## src/rtl/lstm_pkg.sv

```systemverilog
`default_nettype none
// ============================================================================
// Package     : lstm_pkg
// Description : Shared constants, fixed-point word type and FSM encoding for
//               the LSTM sequence driver and its neighbours.
// Revision    : 1.0 - initial release
// ============================================================================
package lstm_pkg;

  // Default Q8.8 word geometry shared by the driver and the cell.
  localparam int c_data_width  = 16;
  localparam int c_fract_width = 8;

  // Signed fixed-point word at the default geometry.
  typedef logic signed [c_data_width-1:0] fxp_t;

  // Sequencer state encoding.
  typedef logic [1:0] state_t;
  localparam state_t c_st_idle   = 2'd0;
  localparam state_t c_st_wait_x = 2'd1;
  localparam state_t c_st_eval   = 2'd2;
  localparam state_t c_st_emit   = 2'd3;

endpackage : lstm_pkg
`default_nettype wire

```

## src/rtl/lstm_seq_driver.sv

```systemverilog
`default_nettype none
// ============================================================================
// Module      : lstm_seq_driver
// Description : Sequential driver for a combinational LSTM cell. Owns the
//               recurrent c/h registers, feeds {x, c, h} to the cell, captures
//               its outputs once per timestep and streams h downstream.
// Revision    : 1.0 - initial release
// ============================================================================
module lstm_seq_driver
  import lstm_pkg::*;
#(
  parameter int DATA_WIDTH  = c_data_width,
  parameter int FRACT_WIDTH = c_fract_width,
  parameter int LEN_W       = 8
) (
  input  logic                  clk,
  input  logic                  rst,
  input  logic                  start,
  input  logic                  abort,
  input  logic [LEN_W-1:0]      seq_len,
  input  logic [DATA_WIDTH-1:0] c_init,
  input  logic [DATA_WIDTH-1:0] h_init,
  input  logic                  in_valid,
  output logic                  in_ready,
  input  logic [DATA_WIDTH-1:0] in_x,
  output logic [DATA_WIDTH-1:0] cell_x,
  output logic [DATA_WIDTH-1:0] cell_c_in,
  output logic [DATA_WIDTH-1:0] cell_h_in,
  input  logic [DATA_WIDTH-1:0] cell_c_out,
  input  logic [DATA_WIDTH-1:0] cell_h_out,
  output logic                  out_valid,
  input  logic                  out_ready,
  output logic [DATA_WIDTH-1:0] out_h,
  output logic                  out_last,
  output logic                  busy,
  output logic                  done
);

  // The fractional split only matters to the cell; reject nonsense geometry.
  if (FRACT_WIDTH >= DATA_WIDTH || FRACT_WIDTH < 0) begin : g_bad_fract
    $error("lstm_seq_driver: FRACT_WIDTH must lie in [0, DATA_WIDTH)");
  end

  state_t                r_state;
  state_t                w_state_nxt;
  logic [DATA_WIDTH-1:0] r_x;
  logic [DATA_WIDTH-1:0] r_c;
  logic [DATA_WIDTH-1:0] r_h;
  logic [DATA_WIDTH-1:0] r_out_h;
  logic [LEN_W-1:0]      r_cnt;
  logic [LEN_W-1:0]      r_len;
  logic                  r_out_valid;
  logic                  r_out_last;
  logic                  r_done;

  logic w_start_run;
  logic w_start_empty;
  logic w_take_x;
  logic w_out_hs;

  // Qualified events; abort masks every one of them.
  assign w_start_run   = !abort && (r_state == c_st_idle) && start && (seq_len != '0);
  assign w_start_empty = !abort && (r_state == c_st_idle) && start && (seq_len == '0);
  assign w_take_x      = !abort && (r_state == c_st_wait_x) && in_valid;
  assign w_out_hs      = !abort && (r_state == c_st_emit) && out_ready;

  // State register.
  always_ff @(posedge clk) begin
    if (rst) begin
      r_state <= c_st_idle;
    end else begin
      r_state <= w_state_nxt;
    end
  end

  // Next-state decode; abort returns to IDLE from anywhere.
  always_comb begin
    w_state_nxt = r_state;
    if (abort) begin
      w_state_nxt = c_st_idle;
    end else begin
      case (r_state)
        c_st_idle:   if (w_start_run) w_state_nxt = c_st_wait_x;
        c_st_wait_x: if (in_valid)    w_state_nxt = c_st_eval;
        c_st_eval:                    w_state_nxt = c_st_emit;
        c_st_emit:   if (out_ready)   w_state_nxt = r_out_last ? c_st_idle : c_st_wait_x;
        default:                      w_state_nxt = c_st_idle;
      endcase
    end
  end

  // State-decoded outputs.
  always_comb begin
    in_ready = (r_state == c_st_wait_x);
    busy     = (r_state != c_st_idle);
  end

  // Datapath: recurrent state, sample capture, output hold and step counting.
  always_ff @(posedge clk) begin
    if (rst) begin
      r_x         <= '0;
      r_c         <= '0;
      r_h         <= '0;
      r_out_h     <= '0;
      r_cnt       <= '0;
      r_len       <= '0;
      r_out_valid <= 1'b0;
      r_out_last  <= 1'b0;
      r_done      <= 1'b0;
    end else begin
      r_done <= w_start_empty || (w_out_hs && r_out_last);
      if (abort) begin
        // c/h and the counters are deliberately left untouched.
        r_out_valid <= 1'b0;
        r_out_last  <= 1'b0;
      end else begin
        if (w_start_run) begin
          r_len <= seq_len;
          r_c   <= c_init;
          r_h   <= h_init;
          r_cnt <= '0;
        end
        if (w_take_x) begin
          r_x <= in_x;
        end
        // Cell outputs are only meaningful while its inputs are the settled
        // registers of this step, so they are captured in EVAL alone.
        if (r_state == c_st_eval) begin
          r_c         <= cell_c_out;
          r_h         <= cell_h_out;
          r_out_h     <= cell_h_out;
          r_out_last  <= (r_cnt == r_len - 1'b1);
          r_out_valid <= 1'b1;
        end
        // cnt stops at len after the final step, so len = 2^LEN_W-1 never wraps.
        if (w_out_hs) begin
          r_out_valid <= 1'b0;
          r_cnt       <= r_cnt + 1'b1;
        end
      end
    end
  end

  assign cell_x    = r_x;
  assign cell_c_in = r_c;
  assign cell_h_in = r_h;
  assign out_h     = r_out_h;
  assign out_valid = r_out_valid;
  assign out_last  = r_out_last;
  assign done      = r_done;

endmodule : lstm_seq_driver
`default_nettype wire

```

## config.mk

```make
export PLATFORM = ihp-sg13g2
export DESIGN_NAME = lstm_seq_driver
export DESIGN_NICKNAME = d
export VERILOG_FILES = /design/src/rtl/lstm_pkg.sv /design/src/rtl/lstm_seq_driver.sv
export SDC_FILE = /design/constraint.sdc
export NUM_CORES = 1
export LEC_CHECK = 0
export ABC_AREA = 1
export BUFFER_PORTS_ARGS = -buffer_cell sg13g2_buf_2
export CORE_MARGIN = 20
export CORE_UTILIZATION = 40
export DETAILED_ROUTE_END_ITERATION = 7
export GPL_TIMING_DRIVEN = 0
export HOLD_SLACK_MARGIN = 0.06
export PLACE_DENSITY = 0.72
export SLEW_MARGIN = 15
export SYNTH_ARGS = -nofsm -noshare
export SYNTH_HDL_FRONTEND = slang
export SYNTH_SLANG_ARGS = --single-unit
```

## constraint.sdc

```tcl
create_clock -name clk -period 1.1 [get_ports clk]
set_input_delay 0.11 -clock clk [delete_from_list [all_inputs] [get_ports clk]]
set_output_delay 0.11 -clock clk [all_outputs]
set_load 0.02 [all_outputs]
```

# Yosys cells after proc, flatten, opt, wreduce, memory -nomap -nowiden

Cells that the tools add are included.

Bits in registers: 85
Output and inout bits: 69

Add/subtract/negate cells: 2
Eq/ne operators: 7
Multiplexer cells: 11
Bitwise gates (word level): 1
Reduce and logical (&&, ||, !) cells: 25

Operators with widths:

| operator                                                           | count |
|---|---|
| 16-bit two-way mux                                                 | 4 |
| 8-bit two-way mux                                                  | 2 |
| 2-bit AND reduction                                                | 5 |
| 1-bit logical AND                                                  | 9 |
| 8-bit by 1-bit adder with 8-bit output, second input constant      | 1 |
| 8-bit == test                                                      | 1 |
| 8-bit zero test                                                    | 1 |
| 2-bit case mux with 4 select lines                                 | 1 |
| 8-bit nonzero test                                                 | 1 |
| 8-bit by 1-bit subtractor with 8-bit output, second input constant | 1 |
| 2-bit two-way mux                                                  | 3 |
| 2-bit inequality test, second input constant                       | 3 |
| 2-bit nonzero test                                                 | 3 |
| 2-bit == test, second input constant                               | 2 |
| 3-bit AND reduction                                                | 1 |
| 3-bit OR reduction                                                 | 1 |
| 2-bit by 1-bit == test with 1-bit output, second input constant    | 1 |
| 2-bit zero test                                                    | 1 |
| 2-bit OR reduction                                                 | 1 |
| 1-bit zero test                                                    | 1 |
| 1-bit logical OR                                                   | 1 |
| 1-bit two-way mux                                                  | 1 |
| 1-bit NOT                                                          | 1 |

# Depth between registers and ports, before layout

Gate-level depths: netlist of the first run.

Word-level depth: 6
Depth in mapped cells: 11
Mapped depth without buffers: 11

# Least setup slack after synthesis of the first run

OpenSTA, ideal clock, no wires.

Path type: register to register
From: reg r_state[0]
To: reg r_x[10], in the netlist cell_x[10]
Library setup time: 0.126 ns
Data arrival time: 0.944 ns
Setup slack: 0.030 ns
Cell stages (with the launch flop): 8
Path buffers: 2
Clock period less this slack: 1.070 ns
Path through: dfrbpq_1 -> inv_1 -> nor2_1 -> nand3_1 -> buf_1 -> buf_2 -> o21ai_1 -> a21oi_1

Cells in the longest elaborated chain, start to end: 4

RTL lines:

| element                                  | line                   | text |
|---|---|---|
| start, declared                          | lstm_seq_driver.sv:44  | `state_t r_state;` |
| start signal, assigned                   | lstm_seq_driver.sv:70  | `r_state <= c_st_idle;` |
| start signal, assigned                   | lstm_seq_driver.sv:72  | `r_state <= w_state_nxt;` |
| 2-bit by 1-bit == test with 1-bit output | --                     |  |
| net in_ready                             | lstm_seq_driver.sv:24  | `output logic in_ready,` |
| 1-bit logical AND (2 in series)          | lstm_seq_driver.sv:64  | `assign w_take_x = !abort && (r_state == c_st_wait_x) && in_valid;` |
| 2-bit AND reduction (no line)            | --                     |  |
| end signal, assigned                     | lstm_seq_driver.sv:124 | `r_x <= in_x;` |
| end, declared                            | lstm_seq_driver.sv:46  | `logic [DATA_WIDTH-1:0] r_x;` |

The timed path passes the listed nets, and every way through them passes these cells.
A chain may end at the register's enable or synchronous reset.

# Final worst setup path of the first run

From: reg r_state[0]
To: reg r_len[6]

Cells in the longest elaborated chain, start to end: 5

RTL lines:

| element                         | line                   | text |
|---|---|---|
| 2-bit zero test                 | lstm_seq_driver.sv:62  | `assign w_start_run = !abort && (r_state == c_st_idle) && start && (seq_len != '0);` |
| 1-bit logical AND (3 in series) | lstm_seq_driver.sv:62  |  |
| 2-bit AND reduction (no line)   | --                     |  |
| end signal, assigned            | lstm_seq_driver.sv:118 | `r_len <= seq_len;` |
| end, declared                   | lstm_seq_driver.sv:51  | `logic [LEN_W-1:0] r_len;` |

Every way passes these cells.

==> results.md, run 1 <==
- Outcome: complete, but fails checks
- Failing checks: max-fanout violations, negative setup slack
- DP HPWL: 16600 um
- Max-slew headroom: 92.0%
- Final Util: 71.9%
- Initial DRC Count: 271
- Clock Sinks: 85
- Die Ht: 178 um
- Worst-case clock buffer depth: 2
- Die W: 178 um
- Final hold violations: 0
- Tapcells: 0
- Setup Crit Path Kind: register to register
- Worst skew pair latency: 0.34 ns
- Finished Layout Cells: 911
- Core area: 18200 um2
- Area Growth Syn to Fin: 72.2%
- Hold crit path type: primary input to register
- Post-placement cell count: 760
- Final setup fails: 29
- Initial DRT Pass Iterations: 4
- Fin Setup TNS: -0.571 ns
- Drt drc: 0
- Max_cap viols: 0
- RR Startpoint: r_state[0]
- Initial antenna violation count: 0
- Rows: 35
- Multi-input logic area: 2920 um2
- Largest net degree at the start of global routing: 17
- Peak supply drop: 0.0116 V
- # port buffers: 162
- Worst-Margin Slew: 0.200 ns
- RSZ-0062 raised after global routing: yes
- Cell Pwr Density: 566 nW/um2
- Max-fanout violation count: 1
- Worst Setup SP: r_state[0]
- DR vias: 5036
- Storage cell area: 4170 um2
- Hold_sp: abort
- Commonest cells after routing, fill and taps aside: buf_2 (175), a21oi_1 (107), dlygate4sd3_1 (93), tiehi (85), dfrbpq_1 (80)
- Commonest non-fill, non-tap cell in the layout: buf_2
- CTS tree: built
- Gate Count Post-Synth: 484
- Antenna-violating nets left: 0
- DR WL/cell: 27.4 um
- # IOs: 163
- Clk slew on worst S/H paths: 0.04 ns
- CTS root buf: buf_4
- Final period utilization: 106%
- Worst Path Max Fanout: 5
- First-pass GRT wire length: 35700 um
- CP Data Required Time: 1.32 ns
- Avg Inst Size Synth: 15.7 um2
- H-tree levels: 4
- Setup crit start kind: register
- # nets final: 996
- Synth Cell Area: 7610 um2
- Clock Skew: 0.00487 ns
- GRT Residual Overflow: 0
- Pins Over Slew Limit: 0
- Fin crit period: 1.17 ns
- Layout cell share with drive strength beyond 1: 30.6%
- DIE AREA: 31700 um2
- Total track usage: 10.2%
- CTS buffer count: 17
- Via-to-Cell Ratio: 5.53
- Synth cell types: 26
- Seq/Total Area, Yosys: 54.7%
- N_diodes: 0
- PnR worst setup slack: -0.0714 ns
- Number of synthesized register bits: 85
- Leakage power: 0.455 uW
- Filler cells: 769
- Setup crit end kind: register
- Max Fclk: 0.854 GHz
- Design Power: 7430 uW
- Vias in the first global route: 4973
- Placer Congestion: 0.597
- Initial core utilization: 41.8%
- Post-Place Worst Slack: -0.539 ns
- Routed Wire Length: 25000 um
- Ys Warns: 1
- CP Data Arrival Time: 1.39 ns
## synth_stat cells
master / count / area, um2
a21oi_1: 116 / 1050
a21oi_2: 1 / 14.5
a221oi_1: 1 / 14.5
a22oi_1: 5 / 54.2
and3_1: 1 / 12.7
buf_1: 18 / 131
buf_2: 8 / 72.6
buf_4: 2 / 29.0
buf_8: 3 / 70.8
dfrbpq_1: 85 / 4160
inv_1: 57 / 310
inv_2: 1 / 7.26
nand2_1: 25 / 181
nand2_2: 4 / 43.5
nand2b_1: 2 / 18.1
nand3_1: 8 / 72.6
nand4_1: 1 / 10.9
nor2_1: 15 / 109
nor2_2: 7 / 76.2
nor2b_1: 32 / 290
nor3_1: 6 / 54.4
nor3_2: 1 / 16.3
o21ai_1: 77 / 699
tiehi: 1 / 7.26
xnor2_1: 5 / 72.6
xor2_1: 2 / 29.0
## layer usage
metal	routed length, um	vias to the layer above	GRT usage [%]
Metal1	-	2462	-
Metal2	13300	2340	26.9
Metal3	9870	232	14.6
Metal4	1780	2	1.08
Metal5	24	-	0
## timing repair
action                                  in CTS  in global routing
hold buffers                                93                  0
hold endpoints to repair                    80                  0
setup buffers                               23                 14
resized for setup                           94                 53
endpoints found under the setup margin      82                 81
pin swaps                                   14                 24
## critical path: stages, from the launching register on
cell      delay, ns
dfrbpq_2       0.21
nor2_2         0.07
nand3_1        0.11
inv_2          0.07
nand2_2        0.08
buf_1          0.09
buf_8          0.09
buf_16         0.07
buf_16         0.07
o21ai_1        0.13
a21oi_1        0.06
## metrics by stage
stage	hold slack (ns)	area [um2]
finish	0.131	13100
global route	0.141	13100
CTS	0.0994	12800
detailed placement	0.279	9910
global placement	0.275	9690
floorplan	0.163	8220
## area by class of cell
class,count,area share (%)
multi-input cells,309,22.3
repair buffers,317,31.2
clock buffers,17,2.99
plain buffers,29,3.92
inverters,58,2.57
tie cells,85,4.70
flip-flops and latches,85,31.8
clock inverters,11,0.457
## path summary, 6_finish.rpt
kind,end,slack (ns),depth (start not counted)
max,r_len[6],-0.07,10
min,out_last,0.13,4
max reg2reg,r_len[6],-0.07,10
min reg2reg,out_h[10],0.29,2
## registers in the layout (all words and copies together) (netlist names)
register,cells
done,1
cell_x,16
r_len,8
cell_h_in,16
out_valid,1
out_h,16
r_state,2
cell_c_in,16
out_last,1
r_cnt,8
## report_power, final
| group | switching [uW] | internal [uW] |
|---|---|---|
| Sequential | 50.4 | 4330 |
| Combinational | 485 | 588 |
| Clock | 848 | 1130 |
## cells by family (layout without fill, tap and decap cells)
group / Yosys count / after routing / synth area share (%)
AO/OA/AOI/OAI: 200 / 200 / 24.1
buffers and inverters: 89 / 432 / 8.15
flip-flops: 85 / 85 / 54.7
other: 1 / 85 / 0.0953
XOR/XNOR: 7 / 7 / 1.33
AND/OR/NAND/NOR: 102 / 102 / 11.6
No activity file was read; power rests on OpenSTA's default activity.
==> inputs of run 2 (changes only) <==
--- a/config.mk
+++ b/config.mk
@@ -6,13 +6,13 @@
 export NUM_CORES = 1
 export LEC_CHECK = 0
 export ABC_AREA = 1
-export BUFFER_PORTS_ARGS = -buffer_cell sg13g2_buf_2
 export CORE_MARGIN = 20
 export CORE_UTILIZATION = 40
 export DETAILED_ROUTE_END_ITERATION = 7
+export DONT_BUFFER_PORTS = 1
 export GPL_TIMING_DRIVEN = 0
 export HOLD_SLACK_MARGIN = 0.06
-export PLACE_DENSITY = 0.72
+export PLACE_DENSITY = 0.62
 export SLEW_MARGIN = 15
 export SYNTH_ARGS = -nofsm -noshare
 export SYNTH_HDL_FRONTEND = slang
==> run 2 against run 1 <==
  * The flow still finishes with violations (max-fanout violations, negative setup slack)
  * Die area did not move
  * Critical path depth fell by 1
  * Sequential power rose by 2%
  * Sequential share of layout area rose by 4.7 points
  * Combinational power fell by 30%
  * Non-clock buffer count fell by 153
  * Routed wire length fell by 14%
  * Critical path type unchanged
  * Critical endpoint is now cell_x[9]
  * Largest cell class is now registers
  * Largest power group unchanged
==> results.md, run 2 (synthesis gave the netlist of run 1 again) <==
- Outcome: complete, but fails checks
- Failing checks: max-fanout violations, negative setup slack
- Commonest non-fill, non-tap cell in the layout: a21oi_1
- Clock Skew: 0.00526 ns
- DR WL/cell: 28.3 um
- Max_cap viols: 0
- Fin Setup TNS: -0.158 ns
- Clk slew on worst S/H paths: 0.04 ns
- Crit path largest cell delay: 0.21 ns
- Commonest cells after routing, fill and taps aside: a21oi_1 (107), dlygate4sd3_1 (95), tiehi (85), dfrbpq_1 (78), o21ai_1 (77)
- DR WL Metal4: 693 um
- Max-slew headroom: 90.8%
- Leakage power: 0.523 uW
- CP Data Required Time: 1.32 ns
- Final hold violations: 0
- CTS tree: built
- CP max-delay cell: dfrbpq_2
- RR Startpoint: r_state[1]
- DR vias: 4205
- Antenna-violating nets left: 0
- N_diodes: 0
- WL Metal2: 12000 um
- Area Growth Syn to Fin: 50.1%
- DIE AREA: 31700 um2
- DP HPWL: 15400 um
- Max Fclk: 0.892 GHz
- Tapcells: 0
- # IOs: 163
- Initial core utilization: 41.8%
- Peak supply drop: 0.0138 V
- Max-fanout violation count: 1
- Vias in the first global route: 4173
- Total track usage: 8.94%
- CTS buffer count: 17
- Placement Cell Area: 8440 um2
- Largest net degree at the start of global routing: 17
- # nets final: 843
- Worst Path Max Fanout: 8
- Worst-case clock buffer depth: 2
- Worst-Margin Slew: 0.230 ns
- Min Hold Slack: 0.0507 ns
- Core area: 18200 um2
- Hold crit path type: primary input to register
- Setup Crit Path Kind: register to register
- Fin crit period: 1.12 ns
- Setup crit start kind: register
- Initial DRT Pass Iterations: 6
- Final setup fails: 19
- # port buffers: 0
- Initial DRC Count: 172
- CP Data Arrival Time: 1.34 ns
- H-tree levels: 4
- Final instance area: 11400 um2
- Hold_sp: rst
- Die W: 178 um
- Clock Sinks: 85
- Most frequent CP cell: buf_2
- Pins Over Slew Limit: 0
- Setup crit end kind: register
- CP cell instances: buf_2, nor2_2, nand3_1, buf_2, buf_8, buf_16, buf_1, o21ai_1, a21oi_1
- Rows: 35
- Metal3 routed WL: 8740 um
- Drt drc: 0
- Final period utilization: 102%
- RSZ-0062 raised after global routing: yes
- Finished Layout Cells: 758
- Placer Congestion: 0.603
- CTS root buf: buf_4
- Via-to-Cell Ratio: 5.55
- PnR worst setup slack: -0.0205 ns
- Routed Wire Length: 21500 um
- Die Ht: 178 um
- Worst skew pair latency: 0.34 ns
- GRT Residual Overflow: 0
- Initial antenna violation count: 0
- Worst Setup SP: r_state[1]
- First-pass GRT wire length: 31000 um
- Layout cell share with drive strength beyond 1: 15.0%
- Final Util: 62.7%
- Cell Pwr Density: 631 nW/um2
- Post-placement cell count: 598
run 2: metal layers:
layer	track usage, %	vias up	share of wire, %
Metal5	0	-	0
Metal4	0.202	0	3.2
Metal3	13.0	125	41
Metal2	23.9	1927	56
Metal1	-	2153	-
run 2: layout make-up:
type / instances / area, um2
clock inverters: 11 / 59.9
fillers: 911 / 6800
flip-flops and latches: 85 / 4180
inverters: 58 / 330
clock buffers: 17 / 392
multi-input cells: 309 / 2900
plain buffers: 30 / 421
repair buffers: 163 / 2530
tie cells: 85 / 617
run 2: final timing paths:
kind                    end  slack, ns  cells past startpoint
hold reg to reg    r_cnt[7]       0.30                      1
hold / removal     r_cnt[7]       0.05                      4
setup reg to reg  cell_x[9]      -0.02                      9
setup / recovery  cell_x[9]      -0.02                      9
run 2: critical path: cells and delay by family (launching register included):
| family | cells | cell delay (ns) |
|---|---|---|
| buf+inv | 5 | 0.40 |
| simple gates | 2 | 0.25 |
| flops | 1 | 0.21 |
| compound gates | 2 | 0.12 |
run 2: power by group:
group / internal [uW] / switching, uW
clock: 1130 / 879
sequential: 4330 / 122
combinational: 419 / 334
run 2: what timing repair did:
item | CTS | global route
endpoints found under the setup margin | 81 | 72
pin swaps | 14 | 23
hold buffers | 88 | 7
resized for setup | 70 | 52
setup buffers | 21 | 20
endpoints found under the hold margin | 81 | 9
run 2: per-stage QoR:
stage | setup WS [ns] | power [uW]
6_report | -0.0205 | 7210
5_1_grt | -0.118 | 7460
4_1_cts | -0.00881 | 7160
3_5_place_dp | -0.546 | 4880
3_3_place_gp | -0.167 | 4840
2_1_floorplan | 0.0300 | 4760
==> inputs of run 3 (changes only) <==
--- a/config.mk
+++ b/config.mk
@@ -5,7 +5,6 @@
 export SDC_FILE = /design/constraint.sdc
 export NUM_CORES = 1
 export LEC_CHECK = 0
-export ABC_AREA = 1
 export CORE_MARGIN = 20
 export CORE_UTILIZATION = 40
 export DETAILED_ROUTE_END_ITERATION = 7
==> run 3 against run 2 <==
  * The run still ends with max-fanout violations, negative setup slack unresolved
  * Worst setup slack worse by 0.10 ns
  * Flip-flop and latch count stayed put
  * Core utilization shrank 1.6 points
  * Worst hold slack improved by 0.045 ns
  * First-iteration DRC count increased by 7.6%
  * Non-clock buffer count down 3
  * Global-route usage shrank 0.38 points
  * Critical path type unchanged
==> results.md, run 3 <==
- Outcome: complete, but fails checks
- Failing checks: max-fanout violations, negative setup slack
- Rows: 38
- GRT Residual Overflow: 0
- Most frequent CP cell: buf_8
- Worst-case clock buffer depth: 2
- Ys Warns: 1
- Post-Place Worst Slack: -0.974 ns
- Area fraction in compound gates after synthesis: 7.26%
- Final setup fails: 54
- Max-slew headroom: 87.8%
- DR WL/cell: 30.3 um
- Tapcells: 0
- CTS root buf: buf_8
- CTS buffer count: 17
- Setup Crit Path Kind: register to register
- Synth cell types: 38
- Vias in the first global route: 4256
- Pins Over Slew Limit: 0
- Crit path largest cell delay: 0.19 ns
- Mux contribution to synthesized area: 8.02%
- Total track usage: 8.56%
- Share of the synthesized area in the top cell type: 48.4%
- Routed Wire Length: 22200 um
- Die Ht: 187 um
- First-pass GRT wire length: 32500 um
- Avg Inst Size Synth: 18.4 um2
- Family with the most delay on the worst path: buffers and inverters
- # IOs: 163
- Placer Congestion: 0.551
- Synth area leaders: dfrbpq_1 (48%), nor2_2 (7.7%), mux2_2 (7.0%)
- PnR worst setup slack: -0.120 ns
- Initial antenna violation count: 0
- DIE AREA: 34800 um2
- Worst-Margin Slew: 0.307 ns
- Leakage power: 0.642 uW
- Area share of and/or/nand/nor cells after synthesis: 27.4%
- DR WL Metal4: 342 um
- Max_cap viols: 0
- Post-synthesis xor/xnor area fraction: 1.35%
- Synth top cells by count: dfrbpq_1 (85), nand2_1 (79), nor2_2 (61), a21oi_1 (49), nor3_2 (31)
- Hold crit path type: primary input to register
- Largest net degree at the start of global routing: 17
- Setup crit end kind: register
- CP Data Arrival Time: 1.38 ns
- Clk slew on worst S/H paths: 0.03 ns
- H-tree levels: 4
- Max Fclk: 0.820 GHz
- Commonest cells after routing, fill and taps aside: dlygate4sd3_1 (91), tiehi (85), dfrbpq_1 (79), nor2_2 (67), nand2_1 (61)
- Final period utilization: 111%
- Final Util: 61.1%
- Layout cell share with drive strength beyond 1: 34.6%
- Area leader, netlist: dfrbpq_1
- CTS tree: built
- Clock Sinks: 85
- # port buffers: 0
- Commonest non-fill, non-tap cell in the layout: dlygate4sd3_1
- Final hold violations: 0
- Worst skew pair latency: 0.30 ns
- Cell Pwr Density: 662 nW/um2
- CP Data Required Time: 1.26 ns
- Max layer used: Metal4
- DR vias: 4026
- Most common cell in the synthesized netlist: dfrbpq_1
- CP max-delay cell: dfrbpq_2
- Die W: 187 um
- Synth Cell Area: 8600 um2
- Area Growth Syn to Fin: 49.3%
- CP cell instances: buf_8, buf_8, nor4_2, buf_2, a21o_1, buf_8, buf_16, buf_16, nor2_2, nor3_2
- Clock Skew: 0.0105 ns
- Metal3 routed WL: 9760 um
- Setup crit start kind: register
- Seq/Total Area, Yosys: 48.4%
- Fin Setup TNS: -3.20 ns
- Worst Path Max Fanout: 8
- Number of synthesized register bits: 85
- Initial core utilization: 40.9%
- Min Hold Slack: 0.0958 ns
- Via-to-Cell Ratio: 5.49
- DP HPWL: 15600 um
- Gate Count Post-Synth: 467
- Max-fanout violation count: 1
- Core area: 21000 um2
- Fin crit period: 1.22 ns
- Initial DRC Count: 185
- Drt drc: 0
- # nets final: 819
- WL Metal2: 12100 um
- Antenna-violating nets left: 0
- Peak supply drop: 0.0110 V
- N_diodes: 0
- Combinational family with the most area after synthesis: simple AND/OR/NAND/NOR gates
- Initial DRT Pass Iterations: 4
- Top FF cell, synth: dfrbpq_1
- CP bufs+invs: 6
- RSZ-0062 raised after global routing: yes
## run 3: cell count changes in the layout (fill, tap and decap cells not counted), moves of 11 or more
| cell | previous run | this run |
|---|---|---|
| nor3_2 | 1 | 33 |
| nor2_2 | 11 | 67 |
| mux2_2 | 0 | 30 |
| nor2b_1 | 32 | 2 |
| nand2_2 | 9 | 20 |
| inv_1 | 63 | 19 |
| buf_16 | 6 | 28 |
| nand2_1 | 20 | 61 |
| o21ai_1 | 77 | 7 |
| a21oi_1 | 107 | 33 |
## run 3: cell type report
| cell class | instances | area [um2] |
|---|---|---|
| tie | 85 | 617 |
| multi-input combinational | 338 | 3990 |
| clock inverter | 11 | 59.9 |
| sequential | 85 | 4170 |
| buffer | 25 | 557 |
| timing repair buffer | 165 | 2650 |
| fill | 994 | 8190 |
| clock buffer | 17 | 749 |
| inverter | 8 | 43.5 |
## run 3: per-stage QoR
stage / power (uW) / instances / instance area [um2]
final: 8490 / 734 / 12800
after global routing: 8760 / 734 / 12800
after CTS: 8530 / 724 / 12800
after detailed placement: 4970 / 579 / 9410
after global placement: 4940 / 551 / 9210
after floorplan: 4850 / 551 / 9210
## run 3: layer usage
| metal | global-route usage [%] | up-vias |
|---|---|---|
| Metal1 | - | 2085 |
| Metal2 | 21.6 | 1885 |
| Metal3 | 13.4 | 56 |
| Metal4 | 0.170 | 0 |
| Metal5 | 0 | - |
## run 3: power by group
group,switching [uW],internal (uW)
Clock,1030,2210
Combinational,334,484
Sequential,116,4320
## run 3: kinds of logic after synthesis
| family | count (synthesis) |
|---|---|
| AOI/OAI and AO/OA | 65 |
| xor gates and xnor gates | 8 |
| buffers and inverters | 43 |
| DFF | 85 |
| muxes | 35 |
| other | 1 |
| and+or+nand+nor | 230 |
## run 3: what timing repair did
action / in CTS / in global routing
setup endpoints to repair: 78 / 82
resized for setup: 123 / 26
endpoints found under the hold margin: 76 / 0
pin swaps: 64 / 20
setup buffers: 35 / 16
hold buffers: 91 / 0
## run 3: worst paths after layout
kind	startpoint	end	slack [ns]	cells after the start
setup / recovery	r_state[1]	cell_c_in[10]	-0.12	10
hold / removal	seq_len[2]	done	0.1	4
setup reg to reg	r_state[1]	cell_c_in[10]	-0.12	10
hold reg to reg	r_len[7]	r_len[7]	0.31	2
## run 3: worst register-to-register path, delay by kind of cell, from the launching register on
family	cells	stage delay [ns]
AOI/OAI and AO/OA	1	0.13
buffers and inverters	6	0.54
DFF	1	0.19
and+or+nand+nor	3	0.23
